## config.mk

```make
export PLATFORM = asap7
export DESIGN_NAME = tx_packet_assembler
export DESIGN_NICKNAME = d
export VERILOG_FILES = /design/src/rtl/tx_packet_assembler.sv
export SDC_FILE = /design/constraint.sdc
export NUM_CORES = 1
export LEC_CHECK = 0
export BUFFER_PORTS_ARGS = -buffer_cell BUFx2_ASAP7_75t_R
export CAP_MARGIN = 20
export CORE_MARGIN = 3
export CORE_UTILIZATION = 40
export CORNER = BC
export DETAILED_ROUTE_END_ITERATION = 8
export GPL_ROUTABILITY_DRIVEN = 0
export SLEW_MARGIN = 20
export SYNTH_ARGS = -nofsm -noshare
export SYNTH_HDL_FRONTEND = slang
export SYNTH_SLANG_ARGS = --single-unit
export TNS_END_PERCENT = 1
```

## constraint.sdc

```tcl
# times in ps, capacitances in fF
create_clock -name clk -period 445 [get_ports clk]
set_input_delay 44.5 -clock clk [delete_from_list [all_inputs] [get_ports clk]]
set_output_delay 44.5 -clock clk [all_outputs]
set_load 0.5 [all_outputs]
```

## src/rtl/tx_packet_assembler.sv

```systemverilog
// Switch/button packet assembler: builds a header + payload packet from debounced
// load presses and offers it to the TX framer over a valid/ready handshake.
module tx_packet_assembler #(
  parameter  int MAX_BYTES   = 16,
  parameter  int SYNC_STAGES = 2,
  localparam int LEN_W       = $clog2(MAX_BYTES),
  localparam int PKT_W       = 8 + 8 * MAX_BYTES
) (
  input  logic             clk,
  input  logic             rst_n,
  input  logic             load_n,
  input  logic [1:0]       mode,
  input  logic [7:0]       data,
  output logic [PKT_W-1:0] tx_packet,
  output logic             tx_valid,
  input  logic             tx_ready,
  output logic             test_mode,
  output logic [1:0]       flag_status,
  output logic [LEN_W:0]   byte_cnt,
  output logic             err,
  output logic             rst_out_n
);

  typedef enum logic [1:0] {
    S_EMPTY,
    S_HDR,
    S_FULL
  } state_t;

  logic [SYNC_STAGES-1:0] sync_q;
  logic                   hist_q;
  logic                   ev;

  state_t           state_q, state_d, base_state;
  logic [PKT_W-1:0] pkt_q, pkt_d;
  logic [LEN_W:0]   cnt_q, cnt_d;
  logic [LEN_W-1:0] len_q, len_d;
  logic             err_q, err_d;
  logic             test_q, test_d;
  logic             rst_out_q, rst_out_d;

  logic [LEN_W-1:0] hdr_len;
  logic [3:0]       hdr_nib;
  logic [7:0]       hdr_byte;
  logic [LEN_W:0]   n_bytes;

  // Button is asynchronous; the history flop turns a held press into one event.
  always_ff @(posedge clk or negedge rst_n) begin
    if (!rst_n) begin
      sync_q <= '1;
      hist_q <= 1'b1;
    end else begin
      sync_q <= {sync_q[SYNC_STAGES-2:0], load_n};
      hist_q <= sync_q[SYNC_STAGES-1];
    end
  end

  assign ev = hist_q & ~sync_q[SYNC_STAGES-1];

  // The switch nibble carries len; narrow instances truncate it, wide ones extend it.
  if (LEN_W >= 4) begin : g_len_wide
    assign hdr_len = LEN_W'(data[3:0]);
    assign hdr_nib = data[3:0];
  end else begin : g_len_narrow
    assign hdr_len = data[LEN_W-1:0];
    assign hdr_nib = 4'(data[LEN_W-1:0]);
  end

  assign hdr_byte = {data[7:4], hdr_nib};
  assign n_bytes  = {1'b0, len_q} + (LEN_W + 1)'(1);

  always_ff @(posedge clk or negedge rst_n) begin
    if (!rst_n) begin
      state_q   <= S_EMPTY;
      pkt_q     <= '0;
      cnt_q     <= '0;
      len_q     <= '0;
      err_q     <= 1'b0;
      test_q    <= 1'b0;
      rst_out_q <= 1'b1;
    end else begin
      state_q   <= state_d;
      pkt_q     <= pkt_d;
      cnt_q     <= cnt_d;
      len_q     <= len_d;
      err_q     <= err_d;
      test_q    <= test_d;
      rst_out_q <= rst_out_d;
    end
  end

  always_comb begin
    state_d    = state_q;
    pkt_d      = pkt_q;
    cnt_d      = cnt_q;
    len_d      = len_q;
    err_d      = err_q;
    test_d     = test_q;
    rst_out_d  = 1'b1;
    base_state = state_q;

    // An accept in the same cycle as a load is applied first.
    if (state_q == S_FULL && tx_ready) begin
      pkt_d      = '0;
      cnt_d      = '0;
      state_d    = S_EMPTY;
      base_state = S_EMPTY;
    end

    if (ev) begin
      case (mode)
        2'b00: begin
          pkt_d     = '0;
          cnt_d     = '0;
          err_d     = 1'b0;
          test_d    = 1'b0;
          state_d   = S_EMPTY;
          rst_out_d = 1'b0;
        end
        2'b01: begin
          if (base_state != S_FULL) begin
            pkt_d   = {hdr_byte, {(8 * MAX_BYTES){1'b0}}};
            cnt_d   = '0;
            len_d   = hdr_len;
            state_d = S_HDR;
          end else begin
            err_d = 1'b1;
          end
        end
        2'b10: begin
          if (base_state == S_HDR) begin
            for (int k = 0; k < MAX_BYTES; k++) begin
              if (cnt_q == (LEN_W + 1)'(k)) pkt_d[PKT_W-9-8*k -: 8] = data;
            end
            cnt_d = cnt_q + (LEN_W + 1)'(1);
            if (cnt_d == n_bytes) state_d = S_FULL;
          end else begin
            err_d = 1'b1;
          end
        end
        default: test_d = data[0];
      endcase
    end
  end

  assign tx_packet   = pkt_q;
  assign tx_valid    = (state_q == S_FULL);
  assign flag_status = {state_q != S_EMPTY, state_q == S_FULL};
  assign byte_cnt    = cnt_q;
  assign err         = err_q;
  assign test_mode   = test_q;
  assign rst_out_n   = rst_out_q;

endmodule

```

==> results of run 1 <==
## stage by stage
stage | instance area (µm²) | utilization, % | hold slack (ps)
floorplan | 105 | - | 18.7
global route | 124 | 51.5 | 11.4
global placement | 118 | 48.9 | 31.6
finish | 124 | 51.5 | 10.1
CTS | 124 | 51.4 | 0.743
detailed placement | 118 | 48.9 | 31.4
## cell families (layout without fill, tap and decap cells)
group                  count (synthesis)  in the layout  synth area share (%)
other                                  1            153                0.0444
XOR/XNOR                              10             10                  1.64
flip-flops                           153            153                  58.9
AND/OR/NAND/NOR                       88             88                  8.02
AO/OA/AOI/OAI                        185            185                  21.6
buffers and inverters                190            358                  9.87
## per-layer routing
layer | part of all wire, % | up-vias | wire length (µm) | GRT usage, %
M7 | 0 | - | 0 | 0
M6 | 0 | 0 | 0 | 0
M5 | 3.0 | 0 | 85 | 1.62
M4 | 14 | 90 | 394 | 4.22
M3 | 47 | 535 | 1320 | 13.3
M2 | 36 | 4386 | 1020 | 15.1
M1 | - | 2637 | - | -
## worst min path at each step
stage                     depth (start not counted)              to  slack (ps)
after global routing                              3  tx_packet[109]          11
after detailed placement                          1       sync_q[1]          31
after floorplan                                   0          hist_q          19
after global placement                            1       sync_q[1]          32
after CTS                                         2       test_mode         0.7
final                                             3  tx_packet[109]          10
## what timing repair did
| action | 4_1_cts | 5_1_grt |
|---|---|---|
| setup buffers | 0 | 0 |
| endpoints found under the hold margin | 31 | 3 |
| hold buffers | 3 | 3 |
## power groups by stage
stage / sequential (mW) / combinational [mW] / clock (mW)
final: 0.338 / 0.145 / 0.483
after global placement: 0.345 / 0.145 / 0
after CTS: 0.338 / 0.146 / 0.487
after global routing: 0.339 / 0.155 / 0.503
after floorplan: 0.339 / 0.110 / 0
after detailed placement: 0.346 / 0.146 / 0
## final cells by class
class	instances	area, µm²	share of cell area (%)
flip-flops and latches	153	58.0	46.7
clock inverters	13	2.16	1.74
inverters	156	6.91	5.57
tie cells	153	6.69	5.39
repair buffers	170	12.5	10.1
clock buffers	19	3.67	2.96
well taps	114	3.32	2.68
multi-input cells	283	30.8	24.8
## placed cells by master (no fill, tap or decap), types with 2 or more instances in the layout
master,Yosys,final
AND5x1,3,3
BUFx2,27,166
OR3x1,5,5
BUFx10,0,16
DFFASRHQNx1,153,153
OR4x1,5,5
CKINVDCx6p67,0,2
TIEHIx1,1,153
NAND2x1,16,16
AND3x1,9,9
OA21x2,12,12
AO21x2,9,9
CKINVDCx5p33,0,2
INVx4,0,5
XOR2x2,3,3
INVx1,153,153
AO21x1,21,21
OR2x2,14,14
NOR2x1,12,12
AND2x2,21,21
AO22x1,23,23
INVx5,0,3
BUFx3,3,4
AO22x2,5,5
INVx3,3,4
XNOR2x2,6,6
AO32x1,110,110
## tightest hold or removal path, stage by stage
cell,delay [ps]
BUFx2,10
BUFx2,12
BUFx3,26
## state kept, by name (all words and copies together), names as in the netlist
name       flops
hist_q         1
sync_q         2
byte_cnt       5
state_q        2
rst_out_n      1
err            1
len_q          4
tx_packet    136
test_mode      1
==> metrics.csv, run 1 <==
metric,value,unit
die_area,471,µm²
ys_types,31,
clock_latency,64,ps
path_clk_slew,14,ps
clock_skew,4.70,ps
syn_to_final_growth,25.9,%
setup_viol,0,
worst_pin_slew,142,ps
cp_cell_sequence,INVx1 -> AND4x2 -> BUFx3 -> AND2x2 -> AO32x1,
core.rowCount,57,
die_y,21.7,µm
yosys_warnings,1,
synth_area,98.5,µm²
num_antenna_cells,0,
nets,948,
synth_top_cells_by_area,"DFFASRHQNx1 59%, AO32x1 13%, INVx1 6.8%, AO22x1 3.1%, BUFx2 2.0%",
max_freq,4.02,GHz
dp_cells,1023,
rr_startpoint,hist_q,
post-place-ws,197,ps
p_total,0.966,mW
cts_buffer_depth,2,
clockRootBuffer,BUFx4,
p_leak,56.1,nW
synth_top_area_share,58.9,%
top_level_ports,161,
wl_per_cell,2.66,µm
htree_levels,4,
path_depth,5,
netlist_instances,627,
internal_power,0.633,mW
slew_headroom,55.7,%
fp.coreArea,241,µm²
dp_hpwl,2040,µm
p_seq_share,35.0,%
final.fill_count,1312,
peakVddDrop,0.00274,V
switching_share,34.5,%
fin_crit,249,ps
fin_setup_tns,0,ps
r2r-end,tx_packet[67],
initial_core_util,40.9,%
final_antenna_net_count,0,
hold_viol_final,0,
cts_buffers,17,
run_status,"finished, final reports clean",
overflow,0,
synth_top_area_cell,DFFASRHQNx1,
synthFlopType,DFFASRHQNx1,
drive_gt1_share,29.5,%
via_count,7648,
ys_seq_elements,153,
startpoint_type,register,
vias_per_cell,7.21,
fin_cells,1061,
r2r_setup_slack,196,ps
p_comb_share,15.0,%
p_switching,0.333,mW
rsz0062_at_grt,false,
grt_pass1_vias,6449,
cp_num_buf_inv,2,
io_buffers,160,
async_flop_share,100,%
required,492,ps
hold_class,input port to async pin,
cap_violations,0,
clockPowerShare,50.0,%
slew_viol_final,0,
grt_pass1_wl,4110,µm
timing.final.crit_share,55.9,%
critPathKind,register to register,
chipWidth,21.7,µm
cts_resized,0,
worst_r2r_path_depth,5,
clock_sink_count,153,
first_pass_iters,4,
syn_area_per_cell,0.157,µm²
crit_family,simple AND/OR/NAND/NOR gates,
crit_start,hist_q,
critPathMaxStageDelay,61,ps
synthTopCellsByCount,"153 x DFFASRHQNx1, 153 x INVx1, 110 x AO32x1",
cts_tree,done,
cp_max_fo,46,
timing.final.ws_setup,196,ps
first_iter_violations,205,
slowest_stage,AND4x2,
totalWireLength,2820,µm
end_kind,register,
endpoint,tx_packet[67],
grt_util_all_layers,6.97,%
yosysSeqAreaShare,58.9,%
crit_arrival,295,ps
grt_max_degree,75,
power_density,7790,nW/µm²
drc,0,
Note: power is estimated with default switching activity, not from simulation.
==> run 2: changes to the inputs <==
ABC_AREA = 1   (was default)
clock period = 250 ps   (was 445 ps; I/O delays follow)
==> run 2 against run 1 <==
  * Synthesized area is 41% higher
  * Synthesized cell count increased by 66%
  * Die area up 29%
  * Global-route usage grew 0.65 points
  * Fmax up 0.15%
  * Largest cell class is now multi-input combinational cells
  * Cell area increased by 34%
  * Via count grew 36%
  * Combinational power rose to 7.9 times the previous value
  * Clock power rose by 98%
  * Worst hold slack lost 6.0 ps
  * Core utilization decreased by 2.9 points
==> metrics.csv, run 2 <==
metric,value,unit,change
run_status,"finished, final reports clean",,
required,297,ps,-195 ps
synth_top_area_cell,DFFASRHQNx1,,
synth-simple-area-share,21.9,%,+14 points
grt_max_degree,58,,-23%
grt_util_all_layers,7.62,%,+0.65 points
synth_compound_area_share,24.3,%,+2.8 points
grt_pass1_vias,9246,,+43%
yosys_warnings,1,,unchanged
synth-adder-area-share,0,%,unchanged
min_from,data[1],,
cts_buffers,17,,unchanged
overflow,0,,unchanged
htree_levels,4,,unchanged
via_count,10400,,+36%
die_area,606,µm²,+29%
path_clk_slew,13,ps,-2 ps
slew_viol_final,0,,unchanged
synth_area,138,µm²,+41%
rsz0062_at_grt,false,,
power_density,19500,nW/µm²,+150%
yosysMostFrequentCell,INVx1,,
cts_tree,done,,
totalWireLength,3900,µm,+38%
rr_startpoint,state_q[1],,
clock_skew,3.09,ps,-1.61 ps
end_kind,register,,
setup_viol,0,,unchanged
vias_per_cell,6.85,,-5.0%
hold_viol_final,0,,unchanged
peakVddDrop,0.00766,V,+180%
syn_area_per_cell,0.133,µm²,-15%
clockRootBuffer,BUFx4,,
synthFlopType,DFFASRHQNx1,,
first_iter_violations,223,,+8.8%
synthXorXnorAreaFrac,1.04,%,-0.60 points
cts_buffer_depth,2,,unchanged
netlist_instances,1038,,+66%
cp_max_fo,32,,-30%
final_antenna_net_count,0,,unchanged
p_leak,83.7,nW,+49%
crit_start,state_q[1],,
grt_pass1_wl,5710,µm,+39%
ys_seq_elements,153,,unchanged
largest_reg_flops,136,,unchanged
max_freq,4.03,GHz,+0.15%
fp.coreArea,341,µm²,+42%
drc,0,,unchanged
slew_headroom,44.6,%,-11 points
fin_setup_tns,0,ps,unchanged
critPathKind,register to register,,
core.rowCount,68,,+19%
final_common_cell,BUFx2,,
die_y,24.6,µm,+13%
drive_gt1_share,27.8,%,-1.7 points
final_cell_mix,"189 x BUFx2, 184 x INVx1, 153 x DFFASRHQNx1, 153 x TIEHIx1, 108 x NAND2x1",,
top_level_ports,161,,unchanged
cts_resized,0,,unchanged
startpoint_type,register,,
ys_types,34,,+9.7%
p_total,3.24,mW,+240%
clock_latency,63,ps,about the same
wl_per_cell,2.57,µm,-3.5%
crit_arrival,295,ps,about the same
cts_hold_buffers,28,,+25
dp_hpwl,2840,µm,+39%
wl_m2,1450,µm,+42%
fin_crit,248,ps,-0.360 ps
hold_class,input port to register,,
wl_m3,1860,µm,+41%
chipWidth,24.6,µm,+13%
wl_m4,476,µm,+21%
num_antenna_cells,0,,unchanged
timing.final.crit_share,99.3,%,+43 points
synth_top_cells_by_area,"DFFASRHQNx1 42%, OAI21x1 7.7%, OAI22x1 7.2%, NAND2x1 6.8%, NOR2x1 6.4%",,
cts_setup_buffers,0,,unchanged
synth_top_area_share,41.9,%,-17 points
async_flop_share,100,%,unchanged
cap_violations,0,,unchanged
io_buffers,160,,unchanged
synth_comb_area_leader,compound AO/OA/AOI/OAI gates,,
yosysSeqAreaShare,41.9,%,-17 points
initial_core_util,40.6,%,-0.28 points
worst_pin_slew,177,ps,+35.4 ps
synthTopCellsByCount,"184 x INVx1, 153 x DFFASRHQNx1, 108 x NAND2x1",,
first_pass_iters,4,,unchanged
nets,1384,,+46%
syn_to_final_growth,19.7,%,
clock_sink_count,153,,unchanged
[run 2: kinds of logic after synthesis]
| group | after synthesis |
|---|---|
| AO/OA/AOI/OAI | 296 |
| XOR/XNOR | 9 |
| buffers and inverters | 258 |
| flip-flops | 153 |
| other | 1 |
| AND/OR/NAND/NOR | 321 |
[run 2: power breakdown]
group | switching, mW | total [mW] | internal [mW]
combinational | 0.600 | 1.15 | 0.550
sequential | 0.178 | 1.14 | 0.958
clock | 0.386 | 0.955 | 0.569
[run 2: cell type report]
class	count	area, µm²
fill	1906	175
tie	153	6.69
multi-input combinational	626	65.5
inverter	199	8.98
clock buffer	25	4.96
timing repair buffer	220	17.0
sequential	153	58.0
clock inverter	7	0.598
tap	136	3.97
[run 2: per-layer routing]
metal  track usage [%]  share of wire (%)  vias to the layer above
M1                   -                  -                     3797
M2                17.0                 37                     5919
M3                14.8                 48                      592
M4                3.65                 12                       98
M5                1.66                3.0                        0
M6                   0                  0                        0
M7                   0                  0                        -
[run 2: metrics by stage]
| step | std cells | area (µm²) | setup WS [ps] | hold slack (ps) | utilization [%] |
|---|---|---|---|---|---|
| global placement | 1458 | 158 | 25.4 | 27.0 | 46.4 |
| finish | 1519 | 166 | 1.81 | 4.11 | 48.6 |
| detailed placement | 1458 | 158 | 22.2 | 26.9 | 46.4 |
| global route | 1519 | 166 | 0.764 | 2.76 | 48.6 |
| floorplan | 1190 | 145 | 39.0 | -0.792 | - |
| CTS | 1518 | 166 | 19.7 | 0.444 | 48.6 |
[run 2: worst paths after layout]
path | slack, ps | depth (start not counted) | to
worst max-delay path | 2 | 5 | tx_packet[114]
worst max register to register | 2 | 5 | tx_packet[114]
max in group asynchronous | 163 | 6 | state_q[0]
worst min register to register | 32 | 1 | sync_q[1]
min in group asynchronous | 12 | 5 | sync_q[1]
worst min-delay path | 4 | 4 | tx_packet[121]
[run 2: worst max-delay path: stages, from the launching register on]
cell         delay [ps]
DFFASRHQNx1          57
NOR2x2               24
NAND2x2              41
NAND2x2              18
BUFx6f               23
OAI22x1              28
==> run 3: changes to the inputs <==
GPL_TIMING_DRIVEN = 0   (was default)
==> run 3 against run 2 <==
  * Global-route usage grew 0.19 points
  * Clock power down 3.2%
  * Combinational power is essentially flat
  * Via count rose by 0.95%
  * Core utilization rose by 0.75 points
  * First-iteration DRC count shrank 16%
  * Register-to-register slack improved by 8 ps
  * Critical path depth grew 3
  * Clock skew rose by 2.1 ps
  * Critical endpoint is now tx_packet[55]
  * Largest cell class unchanged
==> metrics.csv, run 3 (synthesis gave the netlist of run 2 again) <==
metric,value,unit,change
run_status,"finished, final reports clean",,
dp_hpwl,3020,µm,+6.5%
crit_arrival,290,ps,-5 ps
drc,0,,unchanged
hold_viol_final,0,,unchanged
io_buffers,155,,-3.1%
p_total,3.23,mW,-0.43%
cts_buffer_depth,2,,unchanged
drive_gt1_share,28.9,%,+1.1 points
wl_m3,1900,µm,+2.3%
rsz0062_at_grt,false,,
path_clk_slew,12,ps,about the same
place_area,161,µm²,+1.9%
cts_resized,0,,unchanged
worst_pin_slew,171,ps,-5.94 ps
clockRootBuffer,BUFx4,,
startpoint_type,register,,
fin_setup_tns,0,ps,unchanged
critPathKind,register to register,,
p_leak,87.0,nW,+4.0%
slowest_stage,DFFASRHQNx1,,
chipWidth,24.6,µm,unchanged
num_antenna_cells,0,,unchanged
peakVddDrop,0.00646,V,-16%
grt_max_degree,56,,-3.4%
slew_viol_final,0,,unchanged
timing.final.crit_share,96.1,%,-3.1 points
grt_pass1_wl,5820,µm,+1.9%
grt_pass1_vias,9325,,+0.85%
largest_reg_flops,136,,unchanged
first_iter_violations,187,,-16%
via_count,10500,,+0.95%
cp_cell_sequence,INVx2 -> NOR2x2 -> AND3x4 -> NAND2x1 -> BUFx6f -> AND3x1 -> OAI21x1 -> NAND2x2,,
power_density,19200,nW/µm²,-1.9%
final.fill_count,1903,,-0.16%
die_y,24.6,µm,unchanged
wl_m4,480,µm,+0.84%
cp_max_fo,10,,-69%
vias_per_cell,6.82,,-0.49%
htree_levels,4,,unchanged
fin_crit,240,ps,-7.85 ps
wl_per_cell,2.60,µm,+1.3%
totalWireLength,4010,µm,+2.7%
overflow,0,,unchanged
core.rowCount,68,,unchanged
die_area,606,µm²,unchanged
cts_tree,done,,
setup_viol,0,,unchanged
clock_sink_count,153,,unchanged
fp.coreArea,341,µm²,unchanged
clock_latency,65,ps,+2 ps
final_antenna_net_count,0,,unchanged
grt_util_all_layers,7.81,%,+0.19 points
wl_m2,1510,µm,+4.6%
stdcell_area,168,µm²,+1.5%
initial_core_util,40.6,%,unchanged
clock_skew,5.15,ps,+2.05 ps
cts_hold_buffers,27,,-3.6%
first_pass_iters,4,,unchanged
cts_setup_buffers,0,,unchanged
final_cell_mix,"204 x BUFx2, 184 x INVx1, 153 x DFFASRHQNx1, 153 x TIEHIx1, 108 x NAND2x1",,
top_level_ports,161,,unchanged
slew_headroom,46.4,%,+1.9 points
final_common_cell,BUFx2,,
max_freq,4.16,GHz,+3.3%
cts_buffers,17,,unchanged
crit_family,simple AND/OR/NAND/NOR gates,,
cap_violations,0,,unchanged
end_kind,register,,
hold_class,input port to register,,
cp_num_buf_inv,2,,+1
syn_to_final_growth,21.5,%,
nets,1407,,+1.7%
required,300,ps,+3 ps
critPathMaxStageDelay,59,ps,about the same
-- run 3: changes by cell type in the layout (fill, tap and decap cells not counted), moves of 2 or more --
cell	previous run	this run
BUFx5	0	2
BUFx8	2	0
BUFx4f	0	3
BUFx3	23	17
INVx3	5	7
BUFx2	189	204
BUFx16f	0	2
BUFx4	1	3
BUFx6f	9	13
-- run 3: final cells by class --
class	count	area (µm²)	area share, %
Clock buffer	23	4.61	2.74
Clock inverter	8	0.656	0.390
Timing Repair Buffer	184	13.9	8.28
Multi-Input combinational cell	626	65.5	38.9
Sequential cell	153	58.0	34.5
Inverter	199	8.98	5.34
Tap cell	136	3.97	2.36
Buffer	59	5.93	3.53
Tie cell	153	6.69	3.98
-- run 3: power breakdown --
| part | internal (mW) | switching (mW) | total (mW) |
|---|---|---|---|
| sequential | 0.958 | 0.177 | 1.13 |
| combinational | 0.561 | 0.608 | 1.17 |
| clock | 0.535 | 0.389 | 0.924 |
-- run 3: worst paths after layout --
kind	startpoint	cells past startpoint	end	slack (ps)
max	state_q[1]	8	tx_packet[55]	10
min	data[0]	4	tx_packet[120]	4
max in group asynchronous	rst_n	5	sync_q[0]	153
min in group asynchronous	rst_n	5	tx_packet[19]	13
max reg2reg	state_q[1]	8	tx_packet[55]	10
min reg2reg	sync_q[0]	1	sync_q[1]	32
-- run 3: stage by stage --
step / util, % / hold slack, ps / setup WS [ps] / instances
3_5_place_dp: 47.2 / 26.2 / 16.6 / 1483
3_3_place_gp: 47.0 / 26.3 / -74.5 / 1481
4_1_cts: 49.4 / 0.285 / 12.7 / 1541
2_1_floorplan: - / -0.792 / 39.0 / 1190
6_report: 49.4 / 3.72 / 9.66 / 1541
5_1_grt: 49.4 / 1.49 / 0.518 / 1541
-- run 3: worst min-delay path: cells and delay by family --
kind / cells / cell delay (ps)
buffers and inverters: 2 / 35
AND/OR/NAND/NOR: 1 / 12
AO/OA/AOI/OAI: 1 / 7
-- run 3: per-layer routing --
metal | global-route usage [%] | share of wire (%) | up-vias
M7 | 0 | 0 | -
M2 | 17.3 | 38 | 5981
M5 | 1.68 | 2.7 | 0
M4 | 3.77 | 12 | 97
M6 | 0 | 0 | 0
M1 | - | - | 3842
M3 | 15.3 | 47 | 585
